**config.mk**
```make
export PLATFORM = asap7
export DESIGN_NAME = in_cond
export DESIGN_NICKNAME = d
export VERILOG_FILES = /design/src/rtl/in_cond.sv
export SDC_FILE = /design/constraint.sdc
export NUM_CORES = 1
export LEC_CHECK = 0
export BUFFER_PORTS_ARGS = -buffer_cell BUFx2_ASAP7_75t_R
export CAP_MARGIN = 25
export CORE_MARGIN = 3
export CORE_UTILIZATION = 60
export CORNER = TC
export DETAILED_ROUTE_END_ITERATION = 10
export PLACE_DENSITY = 0.87
export REMOVE_ABC_BUFFERS = 1
export SYNTH_ARGS = -nofsm -noshare
export SYNTH_HDL_FRONTEND = slang
export SYNTH_SLANG_ARGS = --single-unit
```
**constraint.sdc**
```tcl
# times in ps, capacitances in fF
create_clock -name clk -period 650 [get_ports clk]
set_input_delay 32.5 -clock clk [delete_from_list [all_inputs] [get_ports clk]]
set_output_delay 32.5 -clock clk [all_outputs]
set_load 2 [all_outputs]
```
**src/rtl/in_cond.sv**
```systemverilog
// in_cond: synchronizes three raw inputs, debounces each with a STABLE/PENDING
// run counter, pulses chg on any accepted change and counts rejected glitches.
module in_cond #(
  parameter int STABLE_CNT = 4,
  parameter int GLITCH_W = 8
) (
  input  logic                clk,
  input  logic                rst,
  input  logic [2:0]          raw_in,
  input  logic                en,
  output logic                in,
  output logic                in2,
  output logic                in3,
  output logic                chg,
  output logic [GLITCH_W-1:0] glitch_cnt
);
  localparam int CW = $clog2(STABLE_CNT + 1);
  localparam int SW = GLITCH_W + 2;
  localparam logic [CW-1:0] LAST = CW'(STABLE_CNT - 1);
  localparam logic [SW-1:0] MAX = {2'b00, {GLITCH_W{1'b1}}};
  typedef enum logic {STABLE, PENDING} state_t;
  logic [2:0] sync1, sync2, lvl, lvl_nx, rej;
  state_t st [3];
  state_t st_nx [3];
  logic [CW-1:0] run [3];
  logic [CW-1:0] run_nx [3];
  logic [SW-1:0] sum;
  // en low leaves every channel in STABLE with a cleared run, so nothing resumes
  always_comb begin
    lvl_nx = lvl;
    rej = '0;
    for (int i = 0; i < 3; i++) begin
      st_nx[i] = STABLE;
      run_nx[i] = '0;
      if (en && sync2[i] != lvl[i]) begin
        if (st[i] == STABLE) begin
          st_nx[i] = PENDING;
          run_nx[i] = CW'(1);
        end else if (run[i] == LAST) begin
          lvl_nx[i] = ~lvl[i];
        end else begin
          st_nx[i] = PENDING;
          run_nx[i] = run[i] + 1'b1;
        end
      end else if (en) begin
        rej[i] = st[i] == PENDING;
      end
    end
    sum = {2'b00, glitch_cnt} + SW'(rej[0]) + SW'(rej[1]) + SW'(rej[2]);
  end
  always_ff @(posedge clk) begin
    if (rst) begin
      sync1 <= '0;
      sync2 <= '0;
      lvl <= '0;
      chg <= 1'b0;
      glitch_cnt <= '0;
      for (int i = 0; i < 3; i++) begin
        st[i] <= STABLE;
        run[i] <= '0;
      end
    end else begin
      sync1 <= raw_in;
      sync2 <= sync1;
      lvl <= lvl_nx;
      chg <= |(lvl ^ lvl_nx);
      glitch_cnt <= sum > MAX ? '1 : sum[GLITCH_W-1:0];
      for (int i = 0; i < 3; i++) begin
        st[i] <= st_nx[i];
        run[i] <= run_nx[i];
      end
    end
  end
  assign in = lvl[0];
  assign in2 = lvl[1];
  assign in3 = lvl[2];
endmodule

```
==> summary.md, run 1 <==
| Metric | Value |
|---|---|
| Residual DRC | `0` |
| Gr ovfl total | `0` |
| Post-DP HPWL | `238 µm` |
| Final instance area | `21.2 µm²` |
| Setup ws final | `between 200 and 250 ps` |
| P_int | `0.0731 mW` |
| Commonest non-fill, non-tap cell in the layout | `DFFHQNx1` |
| Fin crit share | `0.670` |
| Die X | `11.5 µm` |
| Detail Route M4 WL | `roughly 34 µm` |
| Yosys cell types | `25` |
| Final setup fails | `0` |
| Min Tclk post-route | `436 ps` |
| Routability congestion estimate | `0.502` |
| Setup_tns | `0 ps` |
| Port Buffers | `17` |
| Worst Max-Slew Pin Slew | `80.4 ps` |
| Post-route ant nets | `0` |
| Syn Area/Cell | `0.138 µm²` |
| CP max-delay cell | `DFFHQNx1` |
| Max FO, Critical Path | `5` |
| CP top delay family | `simple AND/OR/NAND/NOR gates` |
| Arr. time, crit path | `around 470 ps` |
| Switching Fraction | `0.223` |
| Filler Cells Inserted | `140` |
| Hold slack | `~15 ps` |
| Max incr delay on CP | `66 ps` |
| DIE AREA | `between 100 and 150 µm²` |
| Clock transition at the registers of the reported paths | `around 28 ps` |
| Postcts setup bufs | `0` |
| Router iterations before antenna repair | `2` |
| Max-cap viol count | `0` |
| Skew-Pair Late Insertion Delay | `50 ps` |
| Share of power burned in the clock network | `0.364` |
| Antenna diodes | `0` |
| Clk_skew | `3.95 ps` |
| DR vias | `1108` |
| M2 WL | `93 µm` |
| Reg2reg end | `glitch_cnt[1]` |
| Status | `complete, no violations` |
| Hold Path Class | `input pin to register` |
| Post-Route WL | `294 µm` |
| Share of cells above drive strength 1 | `0.350` |
| Starting Density | `0.654` |
| Sequential power share | `0.590` |
| Area grow syn2layout | `15.9%` |
| Vias in the first global route | `1132` |
| Most frequent cells in the layout | `DFFHQNx1, INVx1, BUFx2, AND3x1, AOI21x1` |
| Final hold violation count | `0` |
| Core Rows | `19` |
| Drt wl/cell | `~1.5 µm` |
| Psw | `approximately 0.021 mW` |
| # IOs | `18` |
| Kind of critical path | `register to register` |
| Routed vias/inst | `5.68` |
| Req. time, crit path | `685 ps` |
| Max Freq | `2300 MHz` |
| Clock Path Buffers | `2` |
| Most used cell, CP | `FAx1` |
| TritonCTS clock tree | `done` |
| Register area share after synthesis | `0.478` |
| Fin nets | `~160` |
| Slew Limit Headroom | `0.749` |
| Die height | `11.5 µm` |
| R2R Path Start | `lvl[2]` |
| LEAKAGE | `18.9 nW` |
| Placed cell area | `20.3 µm²` |
| R2R setup slack | `roughly 210 ps` |
| Pwr Density | `approximately 4400 nW/µm²` |
| CP endpoint | `glitch_cnt[1]` |
| H-tree depth | `2` |
| GR Util All Layers | `0.0287` |
| Crit end category | `register` |
| 1st-iter DRT viols | `41` |
| Root buf cell | `BUFx2` |
| Largest net degree at the start of global routing | `15` |
| Combinational Power Share | `0.046` |
| Cell count after synthesis | `133` |
| YS warnings | `3` |
| Worst setup path start | `lvl[2]` |
| Synth Cell Area | `~18 µm²` |
| Pre-CTS setup slack | `217 ps` |
| Core area | `28.0 µm²` |
| Max Slew Vio Count | `0` |
| Crit path depth | `10` |
| CP Launch Type | `register` |
| First-pass GRT wire length | `488 µm` |
| CTS buffer count | `5` |
| Flops & latches, synth | `30` |
| Clk sinks | `30` |
| Worst path cell trace | `XNOR2x2, INVx1, OR3x1, FAx1, NAND2x1, FAx1, INVx2, OR4x2, OR4x1, AOI21x1` |
| VDD IR-drop max | `2380 µV` |
| M3 WL | `154 µm` |
| Worst Path Buf+Inv | `2` |
| RSZ-0062 raised after global routing | `no` |
| Depth of the most critical reg-to-reg path | `10` |
power groups by stage:
stage / Sequential [mW] / Clock (mW) / Combinational (mW)
6_report: 0.0555 / 0.0343 / 0.00431
2_1_floorplan: 0.0578 / 0 / 0.00238
3_3_place_gp: 0.0579 / 0 / 0.00396
3_5_place_dp: 0.0579 / 0 / 0.00400
4_1_cts: 0.0555 / 0.0346 / 0.00430
5_1_grt: 0.0555 / 0.0364 / 0.00454
final cells by class:
cell class / count / area [µm²] / share of cell area
clock buffer: 8 / 0.714 / 0.0337
inverter: 26 / 1.15 / 0.0543
multi-input combinational: 73 / 8.02 / 0.378
sequential: 30 / 8.75 / 0.413
tap: 38 / 1.11 / 0.0523
timing repair buffer: 20 / 1.46 / 0.0688
Yosys cell counts:
cell      instances  share of area
FAx1              2          0.022
BUFx3             1         0.0048
BUFx6f            1         0.0080
DFFHQNx1         30           0.48
XOR2x2            5          0.044
NAND2x1           5          0.024
OR2x2             1         0.0048
OR4x1             2          0.011
AO221x1           1         0.0080
INVx1            25          0.060
OR4x2             1         0.0064
AND4x1            1         0.0056
OA211x2           5          0.032
OA21x2            4          0.022
BUFx2             2         0.0080
OR5x1             1         0.0064
AO21x1            4          0.019
INVx2             1         0.0032
AOI21x1           8          0.051
AND3x1            8          0.038
NOR3x1            2          0.018
AND2x2            6          0.029
XNOR2x2           4          0.035
NOR2x1            7          0.033
OR3x1             6          0.029
state kept, by name, summed over array words and instances (netlist names):
register	flops
sync1	3
st	3
chg	1
run	9
glitch_cnt	8
lvl	3
sync2	3
per-layer routing:
| layer | global-route usage | vias up | share of wire |
|---|---|---|---|
| M1 | - | 466 | - |
| M2 | 0.0484 | 583 | 0.32 |
| M3 | 0.0575 | 44 | 0.52 |
| M4 | 0.0248 | 15 | 0.12 |
| M5 | 0.00984 | 0 | 0.041 |
| M6 | 0 | 0 | 0 |
| M7 | 0 | - | 0 |
logic make-up (layout without fill, tap and decap cells):
family | Yosys count | in the layout | share of synthesized area
AOI/OAI and AO/OA | 22 | 22 | 0.132
xor gates and xnor gates | 9 | 9 | 0.0789
adders and majority gates | 2 | 2 | 0.0223
buffers and inverters | 30 | 54 | 0.0837
DFF | 30 | 30 | 0.478
and+or+nand+nor | 40 | 40 | 0.205
worst min-delay path by stage:
stage,start,endpoint,slack [ps],depth (start not counted)
floorplan,rst,glitch_cnt[0],27,1
global placement,sync1[0],sync2[0],49,1
detailed placement,sync1[0],sync2[0],50,1
CTS,raw_in[1],sync1[1],13,3
global route,raw_in[0],sync1[0],12,3
finish,raw_in[1],sync1[1],15,3
through the flow:
stage	std cells	utilization	total power [mW]
floorplan	129	-	0.0602
global placement	184	0.724	0.0618
detailed placement	184	0.724	0.0619
CTS	195	0.758	0.0944
global route	195	0.758	0.0965
finish	195	0.758	0.0941
tightest hold or removal path, stage by stage:
cell and delay [ps]:
BUFx2 15, BUFx2 17, AND2x2 18
repair_timing:
item	4_1_cts	5_1_grt
hold buffers	3	0
endpoints found under the hold margin	3	0
resized for setup	0	0
No activity file was read; power rests on OpenSTA's default activity.
==> run 2: changes to the inputs <==
CORE_UTILIZATION = 51   (was 60)
PLACE_DENSITY = 0.79   (was 0.87)
clock period = 390 ps   (was 650 ps; I/O delays follow)
==> run 2 against run 1 <==
  * The run now ends with setup timing unresolved
  * Die area is 8.3% higher
  * Power grew 56%
  * Register-to-register slack worse by 230 ps
  * Hold slack worse by 11 ps
  * Routed wire length is 1.4% lower
  * Clock power grew 34%
  * Critical path depth up 1
  * Cell area is 4.4% higher
  * First-iteration DRC count shrank 51%
  * Highest routed layer unchanged
  * Utilization down 10 points
  * Non-clock buffer count grew 11
==> summary.md, run 2 (synthesis gave the netlist of run 1 again) <==
| Metric | Value |
|---|---|
| Setup ws final | `-14.6 ps` |
| DIE AREA | `144 µm²` |
| Drt wl/cell | `1.39 µm` |
| Fin nets | `175` |
| Placed cell count | `193` |
| Failing checks | `setup timing` |
| Die height | `12.0 µm` |
| VDD IR-drop max | `~1800 µV` |
| Arr. time, crit path | `450 ps` |
| Largest register by flop count | `run` |
| Biggest regs | `run (9), glitch_cnt (8)` |
| Max FO, Critical Path | `4` |
| Slew Limit Headroom | `0.744` |
| Commonest non-fill, non-tap cell in the layout | `DFFHQNx1` |
| Antenna diodes | `0` |
| Sequential power share | `0.629` |
| CTS buffer count | `5` |
| Switching Fraction | `0.224` |
| Largest net degree at the start of global routing | `15` |
| # IOs | `18` |
| Filler Cells Inserted | `174` |
| Worst Path Buf+Inv | `3` |
| First-pass GRT wire length | `between 400 and 500 µm` |
| Max Freq | `about 2500 MHz` |
| CP Launch Type | `register` |
| Area grow syn2layout | `21.0%` |
| Post-DP HPWL | `229 µm` |
| 1st-iter DRT viols | `20` |
| Combinational Power Share | `0.058` |
| Clk sinks | `30` |
| Total power | `0.147 mW` |
| Core Rows | `21` |
| Max-cap viol count | `0` |
| Worst Max-Slew Pin Slew | `81.8 ps` |
| Vias in the first global route | `1149` |
| Detail Route M4 WL | `42 µm` |
| Clock Path Buffers | `2` |
| Hold slack | `3.61 ps` |
| Skew-Pair Late Insertion Delay | `49 ps` |
| M2 WL | `~100 µm` |
| P_int | `0.114 mW` |
| Root buf cell | `BUFx2` |
| H-tree depth | `2` |
| Final hold violation count | `0` |
| Kind of critical path | `register to register` |
| Psw | `0.0330 mW` |
| Share of power burned in the clock network | `0.313` |
| Final setup fails | `6` |
| Req. time, crit path | `435 ps` |
| TritonCTS clock tree | `done` |
| Fin crit share | `1.04` |
| Routed vias/inst | `5.43` |
| Share of cells above drive strength 1 | `0.401` |
| CP max-delay cell | `DFFHQNx1` |
| Port Buffers | `17` |
| Router iterations before antenna repair | `3` |
| GR Util All Layers | `0.0262` |
| DR vias | `1135` |
| Clock transition at the registers of the reported paths | `25 ps` |
| Routability congestion estimate | `between 0.4 and 0.5` |
| Core area | `33.7 µm²` |
| Pwr Density | `about 6600 nW/µm²` |
| Starting Density | `0.543` |
| Most frequent cells in the layout | `DFFHQNx1, BUFx2, INVx1` |
| RSZ-0062 raised after global routing | `yes` |
| Post-route ant nets | `0` |
| Status | `complete, but fails checks` |
| Crit end category | `register` |
| Fin cells | `209` |
| Max incr delay on CP | `59 ps` |
| Clk_skew | `3.50 ps` |
| Worst path cell trace | `XNOR2x2, INVx2, OR3x1, FAx1, NAND2x1, FAx1, INVx2, OR4x2, BUFx6f, OR4x1, OA211x2` |
| CP top delay family | `simple AND/OR/NAND/NOR gates` |
| Min Tclk post-route | `405 ps` |
| Residual DRC | `0` |
| LEAKAGE | `20.7 nW` |
| Die X | `12.0 µm` |
| Max FFs per register | `9` |
| Post-Route WL | `290 µm` |
| Hold Path Class | `input pin to register` |
| M3 WL | `134 µm` |
| Max Slew Vio Count | `0` |
| Gr ovfl total | `0` |
run 2: path summary, 6_finish.rpt:
path	startpoint	to	slack (ps)	depth (start not counted)
min	raw_in[0]	sync1[0]	4	3
min reg2reg	sync1[1]	sync2[1]	49	1
max reg2reg	lvl[2]	glitch_cnt[6]	-15	11
max	lvl[2]	glitch_cnt[6]	-15	11
run 2: cell type report:
| cell class | instances | area [µm²] | share of cell area |
|---|---|---|---|
| Inverter | 26 | 1.17 | 0.0527 |
| Multi-Input combinational cell | 73 | 8.03 | 0.363 |
| Timing Repair Buffer | 31 | 2.45 | 0.111 |
| Clock buffer | 7 | 0.510 | 0.0231 |
| Tap cell | 42 | 1.22 | 0.0553 |
| Sequential cell | 30 | 8.75 | 0.395 |
run 2: power groups by stage:
stage          clock network [mW]  registers [mW]  logic (mW)
3_5_place_dp                    0          0.0964     0.00715
4_1_cts                    0.0467          0.0925     0.00795
2_1_floorplan                   0          0.0963     0.00397
6_report                   0.0460          0.0925     0.00848
3_3_place_gp                    0          0.0964     0.00708
5_1_grt                    0.0494          0.0926     0.00890
run 2: per-layer routing:
| metal | share of wire | GRT usage |
|---|---|---|
| M2 | 0.36 | 0.0478 |
| M3 | 0.46 | 0.0472 |
| M7 | 0 | 0 |
| M4 | 0.14 | 0.0219 |
| M6 | 0 | 0 |
| M5 | 0.031 | 0.0129 |
run 2: worst register-to-register path, stage by stage (launching register included):
cell and delay (ps):
DFFHQNx1 59, XNOR2x2 35, INVx2 8, OR3x1 33, FAx1 57, NAND2x1 22, FAx1 37, INVx2 13
OR4x2 47, BUFx6f 21, OR4x1 32, OA211x2 38
run 2: what timing repair did:
item / in CTS / in global routing
gates resized for setup: 2 / 0
endpoints found under the setup margin: 6 / 8
pin swaps: 8 / 6
hold buffers: 3 / 2
hold endpoints to repair: 3 / 2
setup buffers: 2 / 2
run 2: per-stage QoR:
stage	utilization	area [µm²]	worst slack, ps	TNS, ps
after global routing	0.657	22.1	-30.0	-193
after detailed placement	0.620	20.9	-11.2	-61.2
final	0.657	22.1	-14.6	-70.4
after CTS	0.648	21.8	-13.5	-63.7
after floorplan	-	17.9	-28.3	-143
after global placement	0.620	20.9	-7.10	-35.9
==> run 3: changes to the inputs <==
ABC_AREA = 1   (was not set)
==> run 3 against run 2 <==
  * Global-route usage is essentially flat
  * The run now ends clean
  * Non-clock buffer count shrank 7
  * Cell area up 4.8%
  * Power rose by 10%
  * Critical path type unchanged
  * Routed wire length rose by 2.1%
  * Critical endpoint is now glitch_cnt[5]
  * Setup slack better by 32 ps
  * Register-to-register slack improved by 32 ps
  * Largest cell class is now multi-input combinational cells
  * Utilization shrank 2.3 points
  * Clock skew up 1.5 ps
  * Sequential power about the same
  * Flip-flop and latch count unchanged
  * Via count fell by 2.8%
==> summary.md, run 3 <==
| Metric | Value |
|---|---|
| Final instance area | `23.2 µm²` |
| Largest register by flop count | `run` |
| Post-Route WL | `a little under 300 µm` |
| Max Freq | `2680 MHz` |
| Fin nets | `177` |
| Max incr delay on CP | `60 ps` |
| Die X | `12.2 µm` |
| CP Launch Type | `register` |
| Biggest regs | `run (9), glitch_cnt (8)` |
| Util after Layout | `0.634` |
| Fin crit share | `0.956` |
| Synth Flop Type | `DFFHQNx1` |
| Flops & latches, synth | `30` |
| Post-synthesis adder-cell area fraction | `0.0209` |
| Yosys cell types | `27` |
| CTS buffer count | `5` |
| Routability congestion estimate | `around 0.5` |
| Synth Cell Area | `19.6 µm²` |
| Skew-Pair Late Insertion Delay | `50 ps` |
| Hold Path Class | `input pin to register` |
| YS warnings | `3` |
| GR Util All Layers | `0.0261` |
| Root buf cell | `BUFx2` |
| Placed cell area | `around 22 µm²` |
| LEAKAGE | `approximately 20 nW` |
| Most Used Layer, Global Route | `M3` |
| Hold slack | `4.41 ps` |
| List of most frequent post-synthesis cells | `DFFHQNx1, INVx1, NOR2x1` |
| Clk_skew | `4.96 ps` |
| Register area share after synthesis | `0.447` |
| Antenna diodes | `0` |
| Routed vias/inst | `~5` |
| Setup_tns | `0 ps` |
| Area contributors post-synth | `DFFHQNx1, NOR2x1, AOI21x1, XOR2x2, INVx1` |
| Cell count after synthesis | `140` |
| Most frequent cells in the layout | `DFFHQNx1, BUFx2, INVx1, NOR2x1, AOI21x1` |
| Pwr Density | `6980 nW/µm²` |
| M4 GRT Util | `0.0207` |
| Core Rows | `22` |
| Crit end category | `register` |
| CP max-delay cell | `FAx1` |
| Clock transition at the registers of the reported paths | `29 ps` |
| Final hold violation count | `0` |
| Synthesized-area fraction occupied by and/or/nand/nor cells | `0.266` |
| Residual DRC | `0` |
| First-pass GRT wire length | `about 500 µm` |
| 1st-iter DRT viols | `20` |
| Pre-CTS setup slack | `around 16 ps` |
| Largest net degree at the start of global routing | `16` |
| Max FFs per register | `9` |
| Vias in the first global route | `~1200` |
| Slew Limit Headroom | `0.724` |
| M2 usage | `0.0468` |
| H-tree depth | `2` |
| Post-synthesis compound-gate area fraction | `0.114` |
| Kind of critical path | `register to register` |
| Largest area contributor in the netlist | `DFFHQNx1` |
| PostCTS Resize Cnt | `0` |
| Worst path cell trace | `XOR2x2, OR3x1, FAx1, NAND2x1, FAx1, NAND2x2, NOR2x2, XOR2x2, AOI21x1` |
| Clk sinks | `30` |
| Port Buffers | `17` |
| Post-DP HPWL | `239 µm` |
| Arr. time, crit path | `408 ps` |
| TritonCTS clock tree | `done` |
| Area grow syn2layout | `18.6%` |
| Clock Path Buffers | `2` |
| Commonest non-fill, non-tap cell in the layout | `DFFHQNx1` |
| Combinational family with the most area after synthesis | `simple AND/OR/NAND/NOR gates` |
| DIE AREA | `between 100 and 150 µm²` |
| Synth async-reset ratio | `0` |
| Xor-xnor portion of the synthesized cell area | `0.0746` |
| # IOs | `18` |
| Most frequent cell after synthesis | `DFFHQNx1` |
| Max Slew Vio Count | `0` |
| Routing usage on M3 | `0.0497` |
| Req. time, crit path | `between 400 and 500 ps` |
| Max-cap viol count | `0` |
| Router iterations before antenna repair | `3` |
| Setup ws final | `about 17 ps` |
| Gr ovfl total | `0` |
| Post-route ant nets | `0` |
| Syn Area/Cell | `0.140 µm²` |
| Max FO, Critical Path | `4` |
| Post-synth top area share | `0.447` |
| RSZ-0062 raised after global routing | `no` |
| VDD IR-drop max | `2340 µV` |
| Die height | `12.2 µm` |
| Core area | `36.6 µm²` |
| Starting Density | `0.535` |
| Worst Max-Slew Pin Slew | `between 80 and 90 ps` |
| Status | `complete, no violations` |
| Final setup fails | `0` |
| Drt wl/cell | `1.38 µm` |
| Share of cells above drive strength 1 | `0.382` |
| Min Tclk post-route | `373 ps` |
| DR vias | `roughly 1100` |
-- run 3: what timing repair did --
item,4_1_cts,5_1_grt
setup buffers,0,0
hold buffers,3,3
endpoints found under the hold margin,3,3
-- run 3: kinds of logic after synthesis --
logic type	count (synthesis)
adder cells (fa/ha/maj)	2
XOR/XNOR	9
flip-flops	30
AND/OR/NAND/NOR	50
AO/OA/AOI/OAI	20
buffers and inverters	29
-- run 3: cell type report --
class	instances	area (µm²)
flip-flops and latches	30	8.75
inverters	27	1.34
well taps	44	1.28
fillers	195	13.4
repair buffers	24	1.76
multi-input cells	81	9.30
clock buffers	8	0.758
-- run 3: final timing paths --
kind	start	endpoint	slack (ps)	cells after the start
setup reg to reg	sync2[0]	glitch_cnt[5]	17	9
hold / removal	rst	glitch_cnt[4]	4	2
hold reg to reg	sync1[0]	sync2[0]	46	1
setup / recovery	sync2[0]	glitch_cnt[5]	17	9
-- run 3: critical path: cells and delay by family, from the launching register on --
family,cells,cell delay (ps)
AOI/OAI and AO/OA,1,12
adders and majority gates,2,95
and+or+nand+nor,4,121
xor gates and xnor gates,2,69
DFF,1,59
-- run 3: where the power goes --
part / internal, mW / switching [mW] / leakage [nW]
combinational: 0.00382 / 0.00464 / 13.0
sequential: 0.0916 / 0.000849 / 6.61
clock: 0.0308 / 0.0303 / 0.853
-- run 3: stage by stage --
step	std cells	power (mW)
2_1_floorplan	138	0.101
5_1_grt	214	0.166
3_5_place_dp	200	0.104
6_report	214	0.162
4_1_cts	211	0.162
3_3_place_gp	200	0.104
-- run 3: layer usage --
layer,wire length (µm),vias up
M1,-,482
M4,38,14
M5,9,0
M3,144,35
M6,0,0
M7,0,-
M2,104,572
